## src/rtl/pc_redirect.sv

```systemverilog
// Fetch PC register and control-flow redirect stage; MISALIGN_TRAP_EN enables the misaligned-target trap.
// Latency: an unstalled redirect reaches pc one cycle after req; flush is high for FLUSH_CYCLES cycles after that.
// Backpressure: stall holds pc, and a redirect that arrives during a stall is parked until the stall drops.
module pc_redirect #(
  parameter logic [31:0] RESET_PC     = 32'h0000_0000,
  parameter int unsigned FLUSH_CYCLES = 2
) (
  input  logic        clk,
  input  logic        rst_n,
  input  logic        stall,
  input  logic        ex_valid,
  input  logic        is_branch,
  input  logic        br_taken,
  input  logic        jal,
  input  logic        jalr,
  input  logic [31:0] ex_pc,
  input  logic [31:0] imm,
  input  logic [31:0] rs1data,
  output logic [31:0] pc,
  output logic        flush,
  output logic        misalign
);

  localparam logic [2:0] SQUASH_INIT = 3'(FLUSH_CYCLES);

  logic [2:0]  squash_cnt;
  logic        pend_v;
  logic [31:0] pend_pc;
  logic        req;
  logic [31:0] raw_tgt;
  logic [31:0] tgt;
  logic        tgt_mis;
  logic        pend_mis;

  assign flush = (squash_cnt != 3'd0);

  // jal and branch share the pc-relative target, so only jalr needs priority.
  always_comb begin
    raw_tgt = jalr ? ((rs1data + imm) & ~32'h1) : (ex_pc + imm);
`ifdef MISALIGN_TRAP_EN
    tgt      = raw_tgt;
    tgt_mis  = raw_tgt[1];
    pend_mis = pend_pc[1];
`else
    tgt      = {raw_tgt[31:2], 2'b00};
    tgt_mis  = 1'b0;
    pend_mis = 1'b0;
`endif
  end

  // Wrong-path instructions behind a redirect are ignored while flush or a parked redirect is live.
  assign req = ex_valid & ~flush & ~pend_v & (jal | jalr | (is_branch & br_taken));

  always_ff @(posedge clk or negedge rst_n) begin
    if (!rst_n) begin
      pc         <= RESET_PC;
      misalign   <= 1'b0;
      squash_cnt <= 3'd0;
      pend_v     <= 1'b0;
      pend_pc    <= 32'h0;
    end else begin
      misalign <= 1'b0;
      if (stall) begin
        if (req) begin
          pend_pc    <= tgt;
          pend_v     <= 1'b1;
          squash_cnt <= SQUASH_INIT;
        end
      end else if (pend_v) begin
        pend_v     <= 1'b0;
        squash_cnt <= SQUASH_INIT;
        if (pend_mis) misalign <= 1'b1;
        else          pc       <= pend_pc;
      end else if (req) begin
        squash_cnt <= SQUASH_INIT;
        if (tgt_mis) misalign <= 1'b1;
        else         pc       <= tgt;
      end else begin
        pc <= pc + 32'd4;
        if (squash_cnt != 3'd0) squash_cnt <= squash_cnt - 3'd1;
      end
    end
  end

endmodule
```

## config.mk

```make
export PLATFORM = ihp-sg13g2
export DESIGN_NAME = pc_redirect
export DESIGN_NICKNAME = d
export VERILOG_FILES = /design/src/rtl/pc_redirect.sv
export SDC_FILE = /design/constraint.sdc
export NUM_CORES = 1
export LEC_CHECK = 0
export BUFFER_PORTS_ARGS = -buffer_cell sg13g2_buf_2
export CAP_MARGIN = 20
export CORE_AREA = 22 22 149 202
export DETAILED_ROUTE_END_ITERATION = 6
export DIE_AREA = 0 0 171 224
export PLACE_DENSITY = 0.77
export SYNTH_ARGS = -nofsm -noshare
export SYNTH_HDL_FRONTEND = slang
export SYNTH_SLANG_ARGS = --single-unit
```

## constraint.sdc

```tcl
create_clock -name clk -period 3.09 [get_ports clk]
set_input_delay 0.618 -clock clk [delete_from_list [all_inputs] [get_ports clk]]
set_output_delay 0.618 -clock clk [all_outputs]
set_load 0.02 [all_outputs]
```

## ihp-sg13g2_excerpts/config.mk

```make
# Excerpt of ihp-sg13g2/config.mk
# The design's config.mk overrides what is set with ?=.
export DONT_USE_CELLS += \
sg13g2_lgcp_1 \
sg13g2_sighold \
sg13g2_slgcp_1 \
sg13g2_dfrbp_2
export IO_PLACER_V ?= Metal2
export IO_PLACER_H ?= Metal3
export MIN_ROUTING_LAYER    ?= Metal2
export MAX_ROUTING_LAYER    ?= Metal5
```

## ihp-sg13g2_excerpts/tech.lef

```lef
# Excerpt of ihp-sg13g2/lef/sg13g2_tech.lef
LAYER Metal2
  TYPE ROUTING ;
  DIRECTION VERTICAL ;
  PITCH 0.48 ;
  WIDTH 0.20 ;
END Metal2
LAYER Metal3
  TYPE ROUTING ;
  DIRECTION HORIZONTAL ;
  PITCH 0.42 ;
  WIDTH 0.20 ;
END Metal3
LAYER Metal4
  TYPE ROUTING ;
  DIRECTION VERTICAL ;
  PITCH 0.48 ;
  WIDTH 0.20 ;
END Metal4
LAYER Metal5
  TYPE ROUTING ;
  DIRECTION HORIZONTAL ;
  PITCH 0.42 ;
  WIDTH 0.20 ;
END Metal5
# Excerpt of ihp-sg13g2/lef/sg13g2_stdcell.lef
SITE CoreSite
  CLASS CORE ;
  SIZE 0.48 BY 3.78 ;
END CoreSite
```

## ihp-sg13g2_excerpts/setRC.tcl

```tcl
# Excerpt of ihp-sg13g2/setRC.tcl
# kohm/um and pF/um, for estimates until the routed wires are extracted.
set_layer_rc -layer Metal2 -resistance 2.53519E-03 -capacitance 1.69121E-04
set_layer_rc -layer Metal3 -resistance 1.54329E-03 -capacitance 1.82832E-04
set_layer_rc -layer Metal4 -resistance 6.31424E-04 -capacitance 1.66454E-04
set_layer_rc -layer Metal5 -resistance 6.84051E-04 -capacitance 8.57431E-05
set_wire_rc -signal -resistance 2.07259E-03 -capacitance 1.73072E-04
set_wire_rc -clock -resistance 2.48603E-03 -capacitance 1.44812E-04
```

## ihp-sg13g2_excerpts/cells.lib

```liberty
/* Parts of the Liberty data used for synthesis and timing (excerpt, values as in the source). It
   holds, for a selection of cell families, the type with the most total area after synthesis of run
   1. Some cells of the worst setup path after synthesis of run 1 are included. Some of that path's
   arcs have their delay table, in full. Of an arc's conditions, only those that set its delay on
   the path are kept. Further tables are examples, with their first few index points only. Other
   cells, attributes and tables are omitted. */
/* ihp-sg13g2/lib/sg13g2_stdcell_typ_1p20V_25C.lib */
library (sg13g2_stdcell_typ_1p20V_25C) {
  delay_model : table_lookup;
  capacitive_load_unit (1,pf);
  leakage_power_unit : "1pW";
  time_unit : "1ns";
  voltage_unit : "1V";
  nom_temperature : 25;
  nom_voltage : 1.2;
  operating_conditions (sg13g2_stdcell_typ_1p20V_25C) {
    process : 1;
    temperature : 25;
    voltage : 1.2;
  }
  power_lut_template (POWER_7x7ds1) {
    variable_1 : input_transition_time;
    variable_2 : total_output_net_capacitance;
  }
  lu_table_template (TIMING_DELAY_7x7ds1) {
    variable_1 : input_net_transition;
    variable_2 : total_output_net_capacitance;
  }
  power_lut_template (passive_POWER_7x1ds1) {
    variable_1 : input_transition_time;
  }
  cell (sg13g2_a21oi_1) {
    area : 9.072;
    cell_leakage_power : 114.477;
    pin (Y) {
      direction : "output";
      function : "!((A1*A2)+B1)";
    }
    pin (A1) {
      direction : "input";
      capacitance : 0.00301392;
    }
    pin (A2) {
      direction : "input";
      capacitance : 0.00304949;
    }
    pin (B1) {
      direction : "input";
      capacitance : 0.00287829;
    }
  }
  cell (sg13g2_a221oi_1) {
    area : 14.5152;
    pin (Y) {
      direction : "output";
      function : "!((A1*A2)+(B1*B2)+C1)";
      timing () {
        related_pin : "A2";
        timing_sense : negative_unate;
        timing_type : combinational;
        when : "(A1 * !B1 * !B2 * !C1)";
        cell_fall (TIMING_DELAY_7x7ds1) {
          index_1 ("0.0186, 0.0966, 0.174, 0.3294, 0.6408, 1.263, 2.5074");
          index_2 ("0.001, 0.0234, 0.039, 0.0648, 0.108, 0.18, 0.3");
          values ( \
            "0.0552026, 0.155315, 0.220844, 0.327872, 0.505909, 0.801355, 1.29329", \
            "0.0883934, 0.192661, 0.25844, 0.365528, 0.543579, 0.839288, 1.33081", \
            "0.112074, 0.226075, 0.293782, 0.401708, 0.579876, 0.87565, 1.36818", \
            "0.147756, 0.282244, 0.356759, 0.470356, 0.651347, 0.947513, 1.43954", \
            "0.198737, 0.371859, 0.460826, 0.589753, 0.785599, 1.09101, 1.58485", \
            "0.266986, 0.505638, 0.619567, 0.780686, 1.01003, 1.34929, 1.86871", \
            "0.356952, 0.690319, 0.850505, 1.06355, 1.35743, 1.76887, 2.35952" \
          );
        }
      }
    }
    pin (A1) {
      direction : "input";
      capacitance : 0.00296655;
    }
    pin (A2) {
      direction : "input";
      capacitance : 0.00300247;
    }
    pin (B1) {
      direction : "input";
      capacitance : 0.00292453;
    }
    pin (B2) {
      direction : "input";
      capacitance : 0.00302059;
    }
    pin (C1) {
      direction : "input";
      capacitance : 0.0028559;
    }
  }
  cell (sg13g2_buf_1) {
    area : 7.2576;
    pin (X) {
      direction : "output";
      function : "A";
      timing () {
        related_pin : "A";
        timing_sense : positive_unate;
        timing_type : combinational;
        cell_fall (TIMING_DELAY_7x7ds1) {
          index_1 ("0.0186, 0.0966, 0.174, 0.3294, 0.6408, 1.263, 2.5074");
          index_2 ("0.001, 0.0234, 0.039, 0.0648, 0.108, 0.18, 0.3");
          values ( \
            "0.0526983, 0.107891, 0.142774, 0.200168, 0.296146, 0.455843, 0.722237", \
            "0.0854813, 0.142136, 0.177085, 0.234525, 0.330515, 0.491617, 0.756459", \
            "0.105421, 0.163464, 0.198522, 0.256115, 0.352066, 0.511884, 0.778005", \
            "0.132725, 0.194589, 0.229552, 0.287209, 0.383192, 0.54323, 0.809102", \
            "0.16867, 0.237272, 0.27227, 0.32979, 0.425438, 0.585066, 0.851331", \
            "0.212305, 0.292907, 0.329177, 0.387075, 0.482603, 0.641712, 0.908017", \
            "0.262584, 0.362418, 0.402889, 0.463657, 0.559591, 0.719389, 0.985341" \
          );
        }
      }
    }
    pin (A) {
      direction : "input";
      capacitance : 0.00226339;
    }
  }
  cell (sg13g2_dfrbpq_1) {
    area : 48.9888;
    cell_leakage_power : 510.516;
    pin (Q) {
      direction : "output";
      function : "IQ";
    }
    pin (CLK) {
      direction : "input";
      capacitance : 0.00276968;
      internal_power () {
        rise_power (passive_POWER_7x1ds1) {
          index_1 ("0.0186, 0.0966, 0.174");
          values ( \
            "0.0110468, 0.0106605, 0.0106869" \
          );
        }
      }
    }
    pin (D) {
      direction : "input";
      capacitance : 0.00141962;
    }
    pin (RESET_B) {
      direction : "input";
      capacitance : 0.00508666;
    }
    ff (IQ,IQN) {
      clear : "RESET_B'";
      clocked_on : "CLK";
      next_state : "D";
    }
  }
  cell (sg13g2_o21ai_1) {
    area : 9.072;
    cell_leakage_power : 126.64;
    pin (Y) {
      direction : "output";
      function : "!((A1+A2)*B1)";
    }
    pin (A1) {
      direction : "input";
      capacitance : 0.00337155;
    }
    pin (A2) {
      direction : "input";
      capacitance : 0.0033406;
    }
    pin (B1) {
      direction : "input";
      capacitance : 0.00320963;
    }
  }
  cell (sg13g2_xnor2_1) {
    area : 14.5152;
    cell_leakage_power : 194.767;
    pin (Y) {
      direction : "output";
      function : "!(A^B)";
      internal_power () {
        related_pin : "B";
        rise_power (POWER_7x7ds1) {
          index_1 ("0.0186, 0.0966, 0.174");
          index_2 ("0.001, 0.0234");
          values ( \
            "0.00795466, 0.0079216", \
            "0.00761747, 0.00777512", \
            "0.00762305, 0.00778906" \
          );
        }
      }
    }
    pin (A) {
      direction : "input";
      capacitance : 0.00562179;
    }
    pin (B) {
      direction : "input";
      capacitance : 0.00508831;
    }
  }
}
```

Use of the excerpt's cells after synthesis of run 1:

Cells by type
* dfrbpq_1: count 64, area of all instances 3135.3 um^2
* xnor2_1: count 81, area of all instances 1175.7 um^2
* o21ai_1: count 122, area of all instances 1106.8 um^2
* a21oi_1: count 74, area of all instances 671.3 um^2
* buf_1: count 70, area of all instances 508.0 um^2
* a221oi_1: count 26, area of all instances 377.4 um^2
* other types (27): count 522, area of all instances 5066.5 um^2
* total: count 959, area of all instances 12041.0 um^2

Cell delays on the worst setup path before layout of run 1:

OpenSTA, ideal clock, no wires.

* kind: input to register
* input arrival: 0.6180 ns

Arc by arc
* buf_1: arc A->X, edge in and out fall->fall, input transition 0.0000 ns, load capacitance 0.0275 pF, arc delay 0.1089 ns
* or2_1: arc A->X, edge in and out fall->fall, input transition 0.0919 ns, load capacitance 0.0054 pF, arc delay 0.1331 ns
* and3_1: arc B->X, edge in and out fall->fall, input transition 0.0359 ns, load capacitance 0.0030 pF, arc delay 0.0789 ns
* a221oi_1: arc B2->Y, edge in and out fall->rise, input transition 0.0232 ns, load capacitance 0.0033 pF, arc delay 0.1295 ns
* o21ai_1: arc B1->Y, edge in and out rise->fall, input transition 0.1111 ns, load capacitance 0.0144 pF, arc delay 0.1236 ns
* nor4_1: arc C->Y, edge in and out fall->rise, input transition 0.1053 ns, load capacitance 0.0090 pF, arc delay 0.2196 ns
* nor3_1: arc C->Y, edge in and out rise->fall, input transition 0.2145 ns, load capacitance 0.0030 pF, arc delay 0.0728 ns
* a221oi_1: arc B2->Y, edge in and out fall->rise, input transition 0.0528 ns, load capacitance 0.0091 pF, arc delay 0.1922 ns
* a221oi_1: arc A2->Y, edge in and out rise->fall, input transition 0.1822 ns, load capacitance 0.0055 pF, arc delay 0.1372 ns
* or2_1: arc A->X, edge in and out fall->fall, input transition 0.0976 ns, load capacitance 0.0026 pF, arc delay 0.1270 ns
* buf_2: arc A->X, edge in and out fall->fall, input transition 0.0276 ns, load capacitance 0.0137 pF, arc delay 0.0823 ns
* a221oi_1: arc C1->Y, edge in and out fall->rise, input transition 0.0343 ns, load capacitance 0.0060 pF, arc delay 0.1039 ns
* or4_1: arc C->X, edge in and out rise->rise, input transition 0.1454 ns, load capacitance 0.0031 pF, arc delay 0.1258 ns
* nand4_1: arc D->Y, edge in and out rise->fall, input transition 0.0292 ns, load capacitance 0.0051 pF, arc delay 0.1189 ns
* xnor2_1: arc B->Y, edge in and out fall->fall, input transition 0.0999 ns, load capacitance 0.0063 pF, arc delay 0.1270 ns
* o21ai_1: arc A2->Y, edge in and out fall->rise, input transition 0.0586 ns, load capacitance 0.0014 pF, arc delay 0.0765 ns

* arrival time: 2.5751 ns
* data required time: 2.9603 ns
* path slack: 0.3852 ns

==> results of run 1 <==
==> area by class of cell <==
class / instances / area (um^2) / share of cell area
Clock buffer: 17 / 749.3 / 0.05445
Inverter: 50 / 272.2 / 0.01978
Multi-Input combinational cell: 757 / 7911 / 0.5748
Sequential cell: 64 / 3135 / 0.2278
Tie cell: 3 / 21.77 / 0.001582
Timing Repair Buffer: 197 / 1673 / 0.1216
==> power breakdown <==
| part | internal, W | switching, W | total, W |
|---|---|---|---|
| Combinational | 0.000586 | 0.000758 | 0.00134 |
| Sequential | 0.00163 | 0.000229 | 0.00186 |
| Clock | 0.000773 | 0.000286 | 0.00106 |
| Total | 0.00299 | 0.00127 | 0.00426 |
==> worst max-delay path, cell delays in order <==
cell and delay, ns:
buf_2 0.09, buf_1 0.14, nand2_1 0.08, nand3_1 0.08, o21ai_1 0.16, o21ai_1 0.19
nor4_1 0.27, nor3_1 0.08, a221oi_1 0.22, a221oi_1 0.16, or2_1 0.17, a221oi_1 0.14
or4_1 0.14, nand4_1 0.13, xnor2_1 0.14, o21ai_1 0.10
==> layout by cell type (no fill, tap or decap) <==
master | netlist | routed
a21o_1 | 25 | 25
a21oi_1 | 74 | 74
a221oi_1 | 26 | 26
a22oi_1 | 30 | 30
and2_1 | 24 | 24
and2_2 | 2 | 2
and3_1 | 11 | 11
and4_1 | 5 | 5
buf_1 | 70 | 63
buf_16 | 0 | 16
buf_2 | 12 | 134
buf_8 | 3 | 1
dfrbpq_1 | 64 | 64
inv_1 | 50 | 50
mux2_1 | 26 | 26
nand2_1 | 83 | 83
nand2b_1 | 14 | 14
nand3_1 | 25 | 25
nand3b_1 | 2 | 2
nand4_1 | 7 | 7
nor2_1 | 80 | 80
nor2_2 | 2 | 2
nor2b_1 | 7 | 7
nor3_1 | 32 | 32
nor4_1 | 12 | 12
nor4_2 | 1 | 1
o21ai_1 | 122 | 122
or2_1 | 19 | 19
or3_1 | 5 | 5
or4_1 | 10 | 10
tielo | 1 | 3
xnor2_1 | 81 | 81
xor2_1 | 32 | 32
==> per-stage QoR <==
stage	cell area [um^2]	cells
2_1_floorplan	12060	961
3_3_place_gp	13010	1071
3_5_place_dp	13010	1071
4_1_cts	13760	1088
5_1_grt	13760	1088
6_report	13760	1088
==> cells in the mapped netlist, drive strengths merged (10+ instances only) <==
cell type  number  area, um^2
xor2           32       464.5
nor2           82       602.4
o21ai         122        1107
xnor2          81        1176
a221oi         26       377.4
mux2           26       471.7
nand2b         14       127.0
nor3           32       290.3
or2            19       172.4
a21oi          74       671.3
and3           11       139.7
nor4           13       152.4
buf            87       716.7
a21o           25       317.5
a22oi          30       325.5
dfrbpq         64        3135
nand3          25       226.8
and2           26       239.5
or4            10       145.2
nand2          83       602.4
inv            50       272.2
==> final timing paths <==
kind | startpoint | end | slack (ns) | cells past startpoint
setup reg to reg | pc[2] | pc[30] | 0.43 | 13
hold reg to reg | pend_pc[10] | pend_pc[10] | 0.28 | 2
setup / recovery | imm[12] | pend_pc[31] | 0.35 | 16
max in group asynchronous | rst_n | pend_pc[11] | 1.78 | 4
hold / removal | pend_pc[10] | pend_pc[10] | 0.28 | 2
min in group asynchronous | rst_n | pc[26] | 0.55 | 1
==> state kept, by name, summed over array words and instances (netlist names) <==
signal      cells
squash_cnt      3
pc             30
pend_pc        30
pend_v          1
==> metal layers <==
metal / vias to the layer above / track usage
Metal1: 3610 / -
Metal4: 5 / 0.004155
Metal5: - / 0
Metal2: 3110 / 0.2499
Metal3: 218 / 0.1400
==> cells by family (layout without fill, tap and decap cells) <==
group,count (synthesis),in the layout,synth area share
compound gates,277,277,0.2324
xor+xnor,113,113,0.1362
buf+inv,137,264,0.08212
flops,64,64,0.2604
mux,26,26,0.03918
other cells,1,3,0.0006027
simple gates,341,341,0.2491
==> flow_summary.toml, run 1 <==
[floorplan]
die_width_um = 171
die_y_um = 224
die_area_um2 = 38300
initial_core_util = 0.5349
ios = 138
rows = 47
n_tap_cell = 0
core-area_um2 = 22510

[place]
dp_hpwl_um = 22500
port_buffers = 134
place_congestion = 0.5445
dp_slack_ns = 0.07275

[clock_tree]
htreeDepth = 4
cts_setup_buffers = 0
cts_tree = "done"
clockRootBuffer = "buf_8"
cts_resized = 0
path_clk_slew_ns = 0.03
numCtsBuffers = 17
clock_sinks = 64
clock_path_buffers = 2
clock_latency_ns = 0.29
cts_hold_buf = 0

[synthesis]
netlist_instances = 959
synth_ff_type = "dfrbpq_1"
synth_warnings = 1
synth.distinct_cells = 33
ys_seq_area_frac = 0.2604
ys_seq_elements = 64
postSynthAreaPerCell_um2 = 12.56
synth_area_um2 = 12040

[grt]
track_usage = 0.09559
grt_pass1_wl_um = 42690
grt_max_degree = 17
antenna_found_initial = 0
grt_pass1_vias = 6806
overflow = 0

[layout]
drive_above_1_share = 0.1434
syn2layout_area_growth_pct = 14.28
antennaDiodeCount = 0
fin_util = 0.6113
nFillCells = 1279
layout.nets = 1194

[routing]
avgViaCountPerCell = 6.381
post_drt_wl_per_cell_um = 24.85
drt-metal2-wl_um = 14260
first_iter_violations = 480
ant_nets = 0
dr_wl_metal4_um = 1390
wl_um = 27040
metal3_wirelength_um = 11370
top_layer_used = "Metal5"
firstDrtPassIters = 5
vias = 6943
drc = 0

[critical_path]
end_kind = "register"
cp.arrival_ns = 2.90
startpoint_type = "input pin"
cp_max_fo = 7
worstPathRequired_ns = 3.25
critPathKind = "input pin to register"

[sta]
whs_ns = 0.2842
slew_violations = 0
hold_viol = 0
layout_setup_ws_ns = 0.3482
relSlewSlack = 0.8763
period_minus_slack_ns = 2.742
max_freq_mhz = 364.7
skew_ns = 0.006481
rsz0062_at_grt = "false"
worst-slew-pin-transition_ns = 0.3103
setup_tns_ns = 0
drv_fanout = 1
fin_crit_sh = 0.8873
setup_viol = 0

[status]
status = "finished with violations"
violations = "fanout limit"

[power]
power_leakage_nw = 617.3
power.density_nw_per_um2 = 309.9
peakVddDrop_uv = 15660
total_power_w = 0.004265

[min_path]
hp-class = "register to register"

[job]
cap_violations = 0
(Power assumes the default switching activity.)
==> run 2, diff against run 1 <==
==> config.mk (replaced) <==
export PLATFORM = ihp-sg13g2
export DESIGN_NAME = pc_redirect
export DESIGN_NICKNAME = d
export VERILOG_FILES = /design/src/rtl/pc_redirect.sv
export SDC_FILE = /design/constraint.sdc
export NUM_CORES = 1
export LEC_CHECK = 0
export ABC_AREA = 1
export BUFFER_PORTS_ARGS = -buffer_cell sg13g2_buf_2
export CAP_MARGIN = 20
export CORE_AREA = 22 22 144 195
export DETAILED_ROUTE_END_ITERATION = 6
export DIE_AREA = 0 0 166 217
export PLACE_DENSITY = 0.79
export SYNTH_ARGS = -nofsm -noshare
export SYNTH_HDL_FRONTEND = slang
export SYNTH_SLANG_ARGS = --single-unit
==> flow_summary.toml, run 2 <==
[sta]
period_minus_slack_ns = 4.158
rsz0062_at_grt = "true"
relSlewSlack = 0.8311
skew_ns = 0.008838
fin_crit_sh = 1.346
slew_violations = 0
drv_fanout = 1
worst-slew-pin-transition_ns = 0.4235
layout_setup_ws_ns = -1.068
max_freq_mhz = 240.5
setup_viol = 36
hold_viol = 0

[synthesis]
yosys.area_share.simple = 0.3999
netlist_instances = 1044
post-synth-top-area-cell = "dfrbpq_1"
synth_ff_type = "dfrbpq_1"
synth_area_um2 = 11220
synth_commonest_cells = "nand2_1 (322), inv_1 (181), nand3_1 (67)"
synth_compound_area_frac = 0.1505
ys_seq_elements = 64
yosys.area.top_type_share = 0.2795
ys_seq_area_frac = 0.2795
synth_xor_xnor_area_share = 0.01165
synthMostInstantiatedCell = "nand2_1"
synthMuxAreaShare = 0.03883
synth.distinct_cells = 24
netlist_top_cells_area = "dfrbpq_1 (28%), nand2_1 (21%), inv_1 (8.8%)"
synth_warnings = 1
postSynthAreaPerCell_um2 = 10.74
synth_comb_area_leader = "simple AND/OR/NAND/NOR gates"

[critical_path]
end_kind = "register"
critPathBufInv = 6
worstPathRequired_ns = 3.26
cpMaxStageDelayCell = "nand3_1"
cp_max_fo = 3
critPathKind = "input pin to register"
startpoint_type = "input pin"
slowest_delay_ns = 0.17
path_delay_family = "simple AND/OR/NAND/NOR gates"
reg2reg_from = "pc[2]"
cp.arrival_ns = 4.33
cp-startpoint = "imm[1]"

[clock_tree]
clock_latency_ns = 0.29
path_clk_slew_ns = 0.03
clockRootBuffer = "buf_8"
clock_sinks = 64
htreeDepth = 4
numCtsBuffers = 17
clock_path_buffers = 2
cts_tree = "done"

[routing]
vias = 10680
ant_nets = 0
avgViaCountPerCell = 6.478
wl_um = 45340
drc = 0
first_iter_violations = 1171
post_drt_wl_per_cell_um = 27.49
firstDrtPassIters = 7

[layout]
nFillCells = 759
layout_commonest_cell = "buf_1"
antennaDiodeCount = 0
layout.nets = 1755
stdcell_count = 1649
syn2layout_area_growth_pct = 51.63
fin_util = 0.8201
largestRegisters = "pc (30), pend_pc (30), squash_cnt (3)"
final_cell_mix = "buf_1 (451), nand2_1 (266), inv_1 (179), buf_2 (152), nand3_1 (67)"
drive_above_1_share = 0.1801

[power]
peakVddDrop_uv = 10250
total_power_w = 0.004704
power_leakage_nw = 388.3
power.density_nw_per_um2 = 276.6

[floorplan]
die_width_um = 166
die_area_um2 = 36020
ios = 138
initial_core_util = 0.5409
n_tap_cell = 0
rows = 45
core-area_um2 = 20740
die_y_um = 217

[place]
dp_slack_ns = -0.7390
port_buffers = 134
dp_hpwl_um = 21540
place_congestion = 0.5565
dp.cells = 1327

[min_path]
hp-class = "register to register"
hold_start = "squash_cnt[2]"

[grt]
track_usage = 0.1718
grt_pass1_wl_um = 70520
grt_pass1_vias = 10310
overflow = 0
grt_max_degree = 17
antenna_found_initial = 0

[status]
status = "finished with violations"
violations = "fanout limit, setup timing"

[job]
cap_violations = 0
run 2: final timing paths:
kind,endpoint,slack (ns),cells past startpoint
max in group asynchronous,pc[27],1.72,4
worst max register to register,pc[31],-0.49,51
min in group asynchronous,pend_pc[21],0.55,1
worst min-delay path,squash_cnt[2],0.30,2
worst max-delay path,pc[31],-1.07,44
worst min register to register,squash_cnt[2],0.30,2
run 2: logic make-up after synthesis:
logic type | after synthesis
buffers and inverters | 229
other | 1
AOI/OAI and AO/OA | 166
muxes | 24
xor gates and xnor gates | 9
DFF | 64
and+or+nand+nor | 551
run 2: area by class of cell:
| cell class | count | area, um^2 | area share |
|---|---|---|---|
| clock buffer | 17 | 749.3 | 0.04406 |
| tie | 3 | 21.77 | 0.001280 |
| timing repair buffer | 615 | 4973 | 0.2924 |
| multi-input combinational | 750 | 6998 | 0.4115 |
| sequential | 64 | 3135 | 0.1843 |
| inverter | 200 | 1130 | 0.06646 |
run 2: power breakdown:
group / total, W / switching (W) / internal, W
registers: 0.00181 / 0.000156 / 0.00166
clock network: 0.00108 / 0.000306 / 0.000773
logic: 0.00181 / 0.00107 / 0.000739
total: 0.00470 / 0.00154 / 0.00317
run 2: routing by layer:
layer	global-route usage	wire, um
Metal5	0	549
Metal4	0.09742	10710
Metal2	0.4278	18460
Metal3	0.2024	15610
run 2: repair_timing:
item,4_1_cts,5_1_grt
hold buffers,0,0
resized for setup,21,86
setup buffers,416,113
endpoints found under the setup margin,14,48
pin swaps,14,51
hold endpoints to repair,0,0
run 2: metrics by stage:
stage	TNS (ns)	hold slack, ns	area (um^2)
floorplan	-0.002622	0.2739	11250
global route	-29.85	0.3083	17010
finish	-25.95	0.3006	17010
detailed placement	-7.755	0.2910	13530
CTS	-7.109	0.2996	17450
global placement	-6.278	0.2858	13530
run 2: tightest hold or removal path, cell delays in order, from the launching register on:
cell and delay [ns]:
dfrbpq_1 0.18, nand4_1 0.05, o21ai_1 0.04
==> run 3, diff against run 2 <==
--- a/config.mk
+++ b/config.mk
@@ -9,6 +9,7 @@
 export BUFFER_PORTS_ARGS = -buffer_cell sg13g2_buf_2
 export CAP_MARGIN = 20
 export CORE_AREA = 22 22 144 195
+export CTS_BUF_LIST = sg13g2_buf_2
 export DETAILED_ROUTE_END_ITERATION = 6
 export DIE_AREA = 0 0 166 217
 export PLACE_DENSITY = 0.79
==> flow_summary.toml, run 3 (synthesis results as in run 2) <==
[status]
status = "finished with violations"
violations = "fanout limit, setup timing"

[layout]
stdcell_count = 1643
layout.nets = 1749
final_area_um2 = 16380
regArea_um2 = 3135
multi_input_area_um2 = 7029
largestRegisters = "pc (30), pend_pc (30), squash_cnt (3)"
syn2layout_area_growth_pct = 45.99
final_cell_mix = "buf_1 (452), nand2_1 (262), inv_1 (179), buf_2 (162), nand3_1 (67)"
nFillCells = 835
antennaDiodeCount = 0
layout_commonest_cell = "buf_1"
drive_above_1_share = 0.1808

[routing]
first_iter_violations = 950
metal3_wirelength_um = 15340
drc = 0
firstDrtPassIters = 5
top_layer_used = "Metal5"
drt-metal2-wl_um = 17780
avgViaCountPerCell = 6.326
vias = 10390
dr_wl_metal4_um = 9302
post_drt_wl_per_cell_um = 26.01
ant_nets = 0
wl_um = 42740

[place]
port_buffers = 134
dp_hpwl_um = 21540
dp.cells = 1327
dp_slack_ns = -0.7390
post_dp_cell_area_um2 = 13530
place_congestion = 0.5565

[job]
cap_violations = 0

[clock_tree]
cts_hold_buf = 0
clock_sinks = 64
clock_path_buffers = 2
numCtsBuffers = 17
clockRootBuffer = "buf_2"
cts_tree = "done"
clock_latency_ns = 0.33
htreeDepth = 4
path_clk_slew_ns = 0.06

[floorplan]
die_area_um2 = 36020
n_tap_cell = 0
core-area_um2 = 20740
rows = 45
ios = 138
initial_core_util = 0.5409
die_width_um = 166
die_y_um = 217

[grt]
grt_pass1_vias = 9636
grt_pass1_wl_um = 62450
overflow = 0
track_usage = 0.1488
antenna_found_initial = 0
grt_max_degree = 17

[min_path]
hp-class = "register to register"
whs_path_depth = 2
hold_start = "squash_cnt[2]"
holdPathEnd = "squash_cnt[2]"

[critical_path]
reg2reg_to = "pc[31]"
ff2ff_path_depth = 51
critPathKind = "input pin to register"
cp_common_cell = "nand3_1"
end_kind = "register"
cp.arrival_ns = 4.23
cpMaxStageDelayCell = "nand3_1"
cp_max_fo = 3
worstPathRequired_ns = 3.29
reg2reg_from = "pc[3]"
ff2ff_setup_slack_ns = -0.37
slowest_delay_ns = 0.16
startpoint_type = "input pin"

[power]
power.density_nw_per_um2 = 233.3
peakVddDrop_uv = 10170
power_leakage_nw = 403.5

[sta]
setup_tns_ns = -19.99
hold_viol = 0
max_freq_mhz = 248.2
fin_crit_sh = 1.304
drv_fanout = 1
whs_ns = 0.3040
relSlewSlack = 0.8484
period_minus_slack_ns = 4.029
setup_viol = 40
worst-slew-pin-transition_ns = 0.3802
skew_ns = 0.01547
layout_setup_ws_ns = -0.9391
slew_violations = 0
rsz0062_at_grt = "true"
-- run 3: repair_timing --
action	in CTS	in global routing
resized for setup	19	86
gates cloned	0	0
pin swaps	17	76
setup endpoints to repair	11	46
setup buffers	371	161
-- run 3: worst max-delay path, delay by kind of cell --
family,cells,cell delay (ns)
and+or+nand+nor,31,2.98
AOI/OAI and AO/OA,3,0.28
buffers and inverters,5,0.32
-- run 3: area by class of cell --
cell class | count | share of cell area
clock buffers | 17 | 0.009418
inverters | 200 | 0.06903
multi-input cells | 750 | 0.4293
flip-flops and latches | 64 | 0.1915
tie cells | 3 | 0.001330
repair buffers | 609 | 0.2995
-- run 3: worst max-delay path by stage --
stage               start     endpoint  slack, ns  depth (start not counted)
3_5_place_dp       imm[1]       pc[30]      -0.74                         40
2_1_floorplan  rs1data[0]       pc[30]     -0.003                         38
3_3_place_gp       imm[1]       pc[30]      -0.64                         40
4_1_cts            imm[1]  pend_pc[10]      -0.28                         48
6_report           imm[1]       pc[28]      -0.94                         39
5_1_grt            imm[1]       pc[28]      -1.11                         39
-- run 3: metrics by stage --
stage	power [W]	util
floorplan	0.002677	-
global placement	0.003135	0.6524
detailed placement	0.003181	0.6524
CTS	0.003648	0.7959
global route	0.004051	0.7896
finish	0.003821	0.7896
-- run 3: per-layer routing --
layer | track usage | vias to the layer above
Metal5 | 0 | -
Metal1 | - | 4537
Metal3 | 0.1905 | 1175
Metal4 | 0.05992 | 77
Metal2 | 0.3752 | 4605
-- run 3: power breakdown --
| part | switching (W) | internal, W |
|---|---|---|
| sequential | 0.000141 | 0.00165 |
| clock | 0.000184 | 0.000107 |
| combinational | 0.00101 | 0.000733 |
